**src/rtl/wb_regbank_param.sv**
```systemverilog
// Parametrised Wishbone pipelined register bank: N_RW read/write control
// registers followed by N_RO read-only status registers, byte-lane write
// masking and a one-cycle write strobe per RW register.
// Optional feature macro: WB_REGBANK_ERR_EN -- when defined, unmapped accesses
// and writes to read-only indices terminate with wb_err_o instead of wb_ack_o.
module wb_regbank_param #(
   parameter int unsigned       DATA_W  = 32,
   parameter int unsigned       N_RW    = 4,
   parameter int unsigned       N_RO    = 2,
   parameter int unsigned       ADDR_W  = 7,
   parameter logic [DATA_W-1:0] RST_VAL = '0
) (
   input  logic                                    clk_i,
   input  logic                                    rst_i,
   input  logic                                    wb_cyc_i,
   input  logic                                    wb_stb_i,
   input  logic [ADDR_W-1:0]                       wb_adr_i,
   input  logic [DATA_W/8-1:0]                     wb_sel_i,
   input  logic                                    wb_we_i,
   input  logic [DATA_W-1:0]                       wb_dat_i,
   output logic                                    wb_ack_o,
   output logic                                    wb_err_o,
   output logic                                    wb_rty_o,
   output logic                                    wb_stall_o,
   output logic [DATA_W-1:0]                       wb_dat_o,
   output logic [N_RW*DATA_W-1:0]                  rw_regs_o,
   output logic [N_RW-1:0]                         rw_wstb_o,
   input  logic [((N_RO == 0) ? 1 : N_RO)*DATA_W-1:0] ro_regs_i
);

   localparam int unsigned SEL_W = DATA_W / 8;

`ifdef WB_REGBANK_ERR_EN
   localparam bit ERR_EN = 1'b1;
`else
   localparam bit ERR_EN = 1'b0;
`endif

   logic [DATA_W-1:0] rw_q [N_RW];
   logic [DATA_W-1:0] rw_d [N_RW];
   logic              rip_q, rip_d;
   logic              wip_q, wip_d;
   logic              ack_q, ack_d;
   logic              err_q, err_d;
   logic [DATA_W-1:0] dat_q, dat_d;
   logic [N_RW-1:0]   wstb_q, wstb_d;
   logic              d0_vld_q, d0_vld_d;
   logic [ADDR_W-1:0] d0_adr_q, d0_adr_d;
   logic [DATA_W-1:0] d0_dat_q, d0_dat_d;
   logic [SEL_W-1:0]  d0_sel_q, d0_sel_d;

   logic [31:0]       adr_u;
   logic [31:0]       d0_adr_u;
   logic              mapped_c;
   logic              d0_rw_c;
   logic              busy_c;
   logic              accept_c;
   logic [DATA_W-1:0] rd_data_c;

   // Address decode for the live request and for the write stage
   always_comb begin
      adr_u     = 32'(wb_adr_i);
      d0_adr_u  = 32'(d0_adr_q);
      mapped_c  = (adr_u < (N_RW + N_RO));
      d0_rw_c   = (d0_adr_u < N_RW);
      rd_data_c = '0;
      for (int unsigned k = 0; k < N_RW; k++) begin
         if (adr_u == k) rd_data_c = rw_q[k];
      end
      for (int unsigned k = 0; k < N_RO; k++) begin
         if (adr_u == (N_RW + k)) rd_data_c = ro_regs_i[k*DATA_W +: DATA_W];
      end
   end

   // Accept/terminate control, read response and byte-masked register update
   always_comb begin
      busy_c   = (rip_q | wip_q) & ~(ack_q | err_q);
      accept_c = wb_cyc_i & wb_stb_i & ~busy_c;

      rip_d    = rip_q & ~(ack_q | err_q);
      wip_d    = wip_q & ~(ack_q | err_q);
      ack_d    = 1'b0;
      err_d    = 1'b0;
      dat_d    = '0;
      wstb_d   = '0;
      rw_d     = rw_q;
      d0_vld_d = 1'b0;
      d0_adr_d = d0_adr_q;
      d0_dat_d = d0_dat_q;
      d0_sel_d = d0_sel_q;

      if (accept_c) begin
         if (wb_we_i) begin
            wip_d    = 1'b1;
            d0_vld_d = 1'b1;
            d0_adr_d = wb_adr_i;
            d0_dat_d = wb_dat_i;
            d0_sel_d = wb_sel_i;
         end else begin
            rip_d = 1'b1;
            if (mapped_c) begin
               ack_d = 1'b1;
               dat_d = rd_data_c;
            end else if (ERR_EN) begin
               err_d = 1'b1;
            end else begin
               ack_d = 1'b1;
            end
         end
      end

      // Write stage: a write is never accepted while this stage is busy
      if (d0_vld_q) begin
         if (d0_rw_c) begin
            ack_d = 1'b1;
            for (int unsigned k = 0; k < N_RW; k++) begin
               if (d0_adr_u == k) begin
                  wstb_d[k] = |d0_sel_q;
                  for (int unsigned b = 0; b < SEL_W; b++) begin
                     if (d0_sel_q[b]) rw_d[k][b*8 +: 8] = d0_dat_q[b*8 +: 8];
                  end
               end
            end
         end else if (ERR_EN) begin
            err_d = 1'b1;
         end else begin
            ack_d = 1'b1;
         end
      end
   end

   // State registers with synchronous reset
   always_ff @(posedge clk_i) begin
      if (rst_i) begin
         for (int unsigned k = 0; k < N_RW; k++) rw_q[k] <= RST_VAL;
         rip_q    <= 1'b0;
         wip_q    <= 1'b0;
         ack_q    <= 1'b0;
         err_q    <= 1'b0;
         dat_q    <= '0;
         wstb_q   <= '0;
         d0_vld_q <= 1'b0;
         d0_adr_q <= '0;
         d0_dat_q <= '0;
         d0_sel_q <= '0;
      end else begin
         rw_q     <= rw_d;
         rip_q    <= rip_d;
         wip_q    <= wip_d;
         ack_q    <= ack_d;
         err_q    <= err_d;
         dat_q    <= dat_d;
         wstb_q   <= wstb_d;
         d0_vld_q <= d0_vld_d;
         d0_adr_q <= d0_adr_d;
         d0_dat_q <= d0_dat_d;
         d0_sel_q <= d0_sel_d;
      end
   end

   // Flatten register contents onto the output bus
   for (genvar g = 0; g < int'(N_RW); g++) begin : g_pack
      assign rw_regs_o[g*DATA_W +: DATA_W] = rw_q[g];
   end

   assign wb_ack_o   = ack_q;
   assign wb_err_o   = err_q;
   assign wb_rty_o   = 1'b0;
   assign wb_stall_o = wb_cyc_i & wb_stb_i & ~(ack_q | err_q);
   assign wb_dat_o   = dat_q;
   assign rw_wstb_o  = wstb_q;

endmodule

```
**config.mk**
```make
export PLATFORM = asap7
export DESIGN_NAME = wb_regbank_param
export DESIGN_NICKNAME = d
export VERILOG_FILES = /design/src/rtl/wb_regbank_param.sv
export SDC_FILE = /design/constraint.sdc
export NUM_CORES = 1
export LEC_CHECK = 0
export BUFFER_PORTS_ARGS = -buffer_cell BUFx2_ASAP7_75t_R
export CORE_MARGIN = 0.5
export CORE_UTILIZATION = 60
export CORNER = WC
export CTS_CLUSTER_SIZE = 12
export DETAILED_ROUTE_END_ITERATION = 16
export PLACE_DENSITY = 0.88
export SYNTH_ARGS = -nofsm -noshare
export SYNTH_HDL_FRONTEND = slang
export SYNTH_SLANG_ARGS = --single-unit
```
**constraint.sdc**
```tcl
# times in ps, capacitances in fF
create_clock -name clk_i -period 690 [get_ports clk_i]
set_input_delay 103.5 -clock clk_i [delete_from_list [all_inputs] [get_ports clk_i]]
set_output_delay 103.5 -clock clk_i [all_outputs]
set_load 0.5 [all_outputs]
```
==> reports/summary.txt, run 1 <==
Status - finished, final reports clean
Total Power - 567 uW
Post-Syn Area - 160 sq um
Vias in the first global route - 10038
CP Data Arrival Time - 649 ps
Drt first pass iters - 4
Hold Crit Class - primary input to flop
Post-route ant nets - 0
Area of the multi-input gates - 67.0 sq um
Initial drt markers - 326
WL final - 3370 um
Ys async rst share - 0%
Tot GR Track Use - 13.1%
Max-Cap Viols - 0
Diode count - 0
Proportion of layout cells with a drive suffix above 1 - 44.7%
Ys flop type - DFFHQNx1
Final Hold Fails - 0
Final worst path period share - 75.8%
Crit Path Max Fanout - 36
Setup Total Neg Slack - 0 ps
Post-CTS sizing - 0
Grt total ovfl - 0
Avg Cell Area, Syn - 0.120 sq um
IO Count - 280
CTS Hold Buffers Added - 1
CP endpoint kind - flop
Final HPWL DP - 2420 um
Synthesized instance count - 1327
Unrepaired setup endpoints after global routing - no
Routed length per instance - 2.21 um
Unique masters post-synth - 27
Inst Count DP - 1474
Vias - 11146
# nets final - 1501
Core Rows - 60
Slew @ Worst Pin - 260 ps
Maximum vdd drop - 1.97 mV
Relative slew slack - 18.7%
Worst-Skew Late Latency - 140 ps
PwrDens - 3350 mW/mm^2
Critical setup path kind - flop to flop
Clock Tree Buf Depth - 3
CTS root buffer - BUFx4
Synth-to-Final Area Change - 6.06%
Final setup vio count - 0
WP data required - 816 ps
# fillers - 1337
Crit path launch type - flop
Layout Cells excl Fill - 1524
Die area - 299 sq um
Initial core utilization - 60.6%
Largest net degree at the start of global routing - 91
Postcts setup bufs - 0
Final min period - 523 ps
Chip width - 17.3 um
Routability Congestion - 0.590
Syn. warnings - 1
Clock Pin Slew Worst Setup and Hold Paths - 23 ps
# DRC - 0
Via density - 7.31
Sequential area share after synthesis - 38.6%
Core ar. - 263 sq um
Clock Sinks - 211
Fmax achieved - 1910 MHz
CTS Buf Count - 26
PortBufs - 277
Global-route wire length before repair - 5120 um
Pins Over Slew Limit - 0
CTS tree - built
LEAKAGE - 2410 nW
Htree depth - 1
Register area - 61.5 sq um
Register bit total from synthesis - 211
Die boundary height - 17.3 um
Clk_skew - 10.0 ps
## where the power goes
group          total (mW)  leakage (nW)  internal [mW]  switching [mW]
logic              0.0435          1770         0.0196          0.0221
registers           0.298           534          0.291         0.00635
clock network       0.226           112          0.127          0.0984
total               0.567          2410          0.438           0.127
## worst max-delay path, cell delays in order (launching register included)
cell and delay [ps]:
DFFHQNx1 90, AND4x2 101, AND5x2 174, NAND2x2 61
OA211x2 67
## metal layers
layer	vias to the layer above	part of all wire [%]	GRT usage, %	wire length (um)
M1	4312	-	-	-
M7	-	0	0	0
M4	205	13	4.68	445
M6	0	0	0	0
M2	5735	37	31.4	1240
M5	2	4.7	3.81	160
M3	892	45	24.5	1520
## Yosys cell counts (all sizes together), types with 5 or more instances
library cell    n  area [sq um]
OA211         171          19.9
AND5           10          2.74
NOR2           73          6.39
AO21          129          11.3
INV           208          9.17
NAND2         144          12.8
BUF           260          21.8
AND3            5         0.437
AND4            8         0.831
AND2           65          5.69
AO222          32          5.60
DFFHQN        211          61.5
## state kept, by name, indices dropped and copies added (netlist names)
signal     flops
wb_dat_o      32
d0_adr_q       7
rw_regs_o    128
d0_dat_q      32
d0_sel_q       4
rw_wstb_o      4
d0_vld_q       1
wip_q          1
rip_q          1
wb_ack_o       1
## metrics by stage
stage	worst slack, ps	cell area [sq um]	utilization, %	hold WS [ps]
after floorplan	268	160	-	88.6
after global placement	185	162	61.7	96.9
after detailed placement	180	162	61.7	97.6
after CTS	168	169	64.1	6.15
after global routing	153	169	64.3	0.413
final	167	169	64.3	12.2
## area by class of cell
| type | instances | share of cell area, % |
|---|---|---|
| repair buffers | 293 | 12.8 |
| multi-input cells | 647 | 39.6 |
| tie cells | 2 | 0.0517 |
| well taps | 120 | 2.07 |
| clock buffers | 42 | 3.59 |
| flip-flops and latches | 211 | 36.4 |
| clock inverters | 1 | 0.0689 |
| inverters | 208 | 5.43 |
## cells by family (layout without fill, tap and decap cells)
family | count (synthesis) | in the layout | synth area share (%)
AOI/OAI and AO/OA | 337 | 337 | 23.6
buffers and inverters | 468 | 544 | 19.4
DFF | 211 | 211 | 38.6
other | 1 | 2 | 0.0274
and+or+nand+nor | 310 | 310 | 18.4
## layout by cell type (no fill, tap or decap), drive strengths merged
master	instances
OR2	2
OA21	2
TIELO	2
AOI21	1
AND4	8
AO21	129
AND5	10
NOR2	73
AND3	5
OR4	1
BUF	335
OA211	171
INV	209
OR5	2
AO211	2
AND2	65
NAND2	144
AO222	32
DFFHQN	211
## final timing paths
check,start,endpoint,slack (ps),cells after the start
hold / removal,wb_dat_i[11],d0_dat_q[11],12,2
hold reg to reg,d0_vld_q,wb_ack_o,96,1
setup / recovery,d0_adr_q[3],rw_regs_o[57],167,4
setup reg to reg,d0_adr_q[3],rw_regs_o[57],167,4
Note: power is estimated with default switching activity, not from simulation.
==> inputs of run 2 (changes only) <==
--- a/config.mk
+++ b/config.mk
@@ -5,13 +5,14 @@
 export SDC_FILE = /design/constraint.sdc
 export NUM_CORES = 1
 export LEC_CHECK = 0
+export ABC_AREA = 1
 export BUFFER_PORTS_ARGS = -buffer_cell BUFx2_ASAP7_75t_R
 export CORE_MARGIN = 0.5
-export CORE_UTILIZATION = 60
+export CORE_UTILIZATION = 56
 export CORNER = WC
 export CTS_CLUSTER_SIZE = 12
 export DETAILED_ROUTE_END_ITERATION = 16
-export PLACE_DENSITY = 0.88
+export PLACE_DENSITY = 0.83
 export SYNTH_ARGS = -nofsm -noshare
 export SYNTH_HDL_FRONTEND = slang
 export SYNTH_SLANG_ARGS = --single-unit
==> constraint.sdc (replaced) <==
# times in ps, capacitances in fF
create_clock -name clk_i -period 549 [get_ports clk_i]
set_input_delay 82.35 -clock clk_i [delete_from_list [all_inputs] [get_ports clk_i]]
set_output_delay 82.35 -clock clk_i [all_outputs]
set_load 0.5 [all_outputs]
==> reports/summary.txt, run 2 <==
Status - finished, final reports clean
Routability Congestion - 0.542 (-8.1%)
Die boundary height - 17.9 um (+3.3%)
Compound-Gate Fraction of Synth Area - 27.0% (+3.4 points)
Maximum vdd drop - 1.95 mV (-0.89%)
Clock power frac - 39.6% (-0.2 points)
Avg Cell Area, Syn - 0.123 sq um (+2.7%)
# fillers - 1377 (+3.0%)
Pins Over Slew Limit - 0 (unchanged)
Unrepaired setup endpoints after global routing - no
CP Data Arrival Time - 578 ps (-70 ps)
PortBufs - 277 (unchanged)
Final HPWL DP - 2390 um (-1.1%)
Sw Ratio - 23.2% (+0.78 points)
Vias in the first global route - 11501 (+15%)
Vias - 11977 (+7.5%)
Total Power - 745 uW (+31%)
Setup Total Neg Slack - 0 ps (unchanged)
Most common cell after layout, fill and taps aside - BUFx2
Synth-to-Final Area Change - 23.0%
Initial core utilization - 56.7% (-3.8 points)
Unique masters post-synth - 27 (unchanged)
# DRC - 0 (unchanged)
Final core occ - 69.8% (+5.5 points)
Ys async rst share - 0% (unchanged)
Clk_skew - 10.9 ps (+0.933 ps)
Simple logic cell fraction of the synthesized area - 21.5% (+3.1 points)
Initial drt markers - 172 (-47%)
Routed length per instance - 1.88 um (-15%)
Clock Tree Buf Depth - 3 (unchanged)
Largest net degree at the start of global routing - 54 (-41%)
Area of the multi-input gates - 77.3 sq um (+15%)
Largest family of logic cells by synthesized area - compound AO/OA/AOI/OAI gates
Critical setup path kind - flop to flop
LEAKAGE - 2600 nW (+7.9%)
Xor-xnor portion of the synthesized cell area - 0% (unchanged)
Post-CTS sizing - 0 (unchanged)
Count leader, synth - INVx1
DR WL M3 - 1700 um (+12%)
WL final - 3450 um (+2.4%)
Crit path launch type - flop
Yosys top cell area share - 38.6% (about the same)
Sw Pwr - 172 uW (+36%)
Worst-Skew Late Latency - 142 ps (+2 ps)
CP endpoint kind - flop
Sequential area share after synthesis - 38.6% (about the same)
Crit Path Max Fanout - 16 (-56%)
Ys flop type - DFFHQNx1
Global-route wire length before repair - 5500 um (+7.4%)
Proportion of layout cells with a drive suffix above 1 - 40.6% (-4.1 points)
PwrDens - 3800 mW/mm^2 (+13%)
Combinational power share - 10.9% (+3.2 points)
Postcts setup bufs - 0 (unchanged)
Final Hold Fails - 0 (unchanged)
Max-Cap Viols - 0 (unchanged)
Synthesized instance count - 1292 (-2.6%)
Register bit total from synthesis - 211 (unchanged)
Synth top area cells - DFFHQNx1, OAI21x1, INVx1
Core ar. - 281 sq um (+6.8%)
Htree depth - 1 (unchanged)
Via density - 6.51 (-11%)
WP data required - 677 ps (-139 ps)
Drt first pass iters - 3 (-1)
Clock Sinks - 211 (unchanged)
Slew @ Worst Pin - 275 ps (+14.5 ps)
Design internal power - 569 uW (+30%)
Most frequent cells in the layout - BUFx2, INVx1, DFFHQNx1
# nets final - 1812 (+21%)
CTS Buf Count - 26 (unchanged)
Hold Crit Class - primary input to flop
Core Rows - 62 (+3.3%)
Register area - 61.5 sq um (unchanged)
IO Count - 280 (unchanged)
Chip width - 17.9 um (+3.3%)
CTS root buffer - BUFx4
Diode count - 0 (unchanged)
Top cells by count, synth - INVx1, DFFHQNx1, OAI21x1
Clock Pin Slew Worst Setup and Hold Paths - 24 ps (about the same)
Die area - 320 sq um (+6.7%)
Worst hold slack - 6.86 ps (-5.36 ps)
Final setup vio count - 0 (unchanged)
Max FFs per register - 128 (unchanged)
Post-synth top area cell - DFFHQNx1
Syn. warnings - 1 (unchanged)
Post-route ant nets - 0 (unchanged)
Wire length on M4 - 347 um (-22%)
CTS tree - built
Grt total ovfl - 0 (unchanged)
Final worst path period share - 82.1% (+6.3 points)
Tot GR Track Use - 13.1% (+0.018 points)
Post-Syn Area - 160 sq um (about the same)
Relative slew slack - 14.1% (-4.5 points)
CTS Hold Buffers Added - 147 (+146)
Routed length on M2 - 1270 um (+2.2%)
Post-synthesis adder-cell area fraction - 0% (unchanged)
Flop pwr share - 49.5% (-3.0 points)
Fmax achieved - 2220 MHz (+16%)
Final min period - 451 ps (-72.5 ps)
[run 2: metrics by stage]
step,instances,instance area [sq um],setup slack [ps]
floorplan,1293,160,171
global placement,1648,179,116
detailed placement,1648,179,110
CTS,1839,196,102
global route,1840,196,82.8
finish,1840,196,98.5
[run 2: worst max-delay path, stage by stage (launching register included)]
cell	delay, ps
DFFHQNx1	99
NAND3x2	53
NOR3x2	63
NAND3x1	125
AND2x2	71
NOR2x2	18
[run 2: final timing paths]
kind,start,cells after the start,slack [ps],endpoint
max reg2reg,d0_adr_q[5],5,98,rw_regs_o[126]
min reg2reg,rw_regs_o[30],2,106,wb_dat_o[30]
max,d0_adr_q[5],5,98,rw_regs_o[126]
min,wb_we_i,3,7,rip_q
[run 2: power by group through the flow]
stage | clock, mW | sequential [mW] | combinational, mW
final | 0.295 | 0.368 | 0.0812
after global routing | 0.308 | 0.368 | 0.0853
after CTS | 0.295 | 0.368 | 0.0804
after detailed placement | 0 | 0.380 | 0.0692
after global placement | 0 | 0.380 | 0.0686
after floorplan | 0 | 0.380 | 0.0519
[run 2: area by class of cell]
type                       instances  share of cell area, %
multi-input combinational        691                   39.4
sequential                       211                   31.4
timing repair buffer             448                   16.8
inverter                         320                   7.17
clock buffer                      44                   3.31
tap                              124                   1.84
tie                                2                 0.0446
[run 2: layer usage]
metal  global-route usage [%]  up-vias
M7                          0        -
M6                          0        0
M5                       2.96        2
M4                       3.08      205
M3                       27.7      698
M2                       29.8     6288
M1                          -     4784
[run 2: cells by family after synthesis]
| group | Yosys count |
|---|---|
| DFF | 211 |
| and+or+nand+nor | 346 |
| AOI/OAI and AO/OA | 345 |
| other | 1 |
| buffers and inverters | 389 |
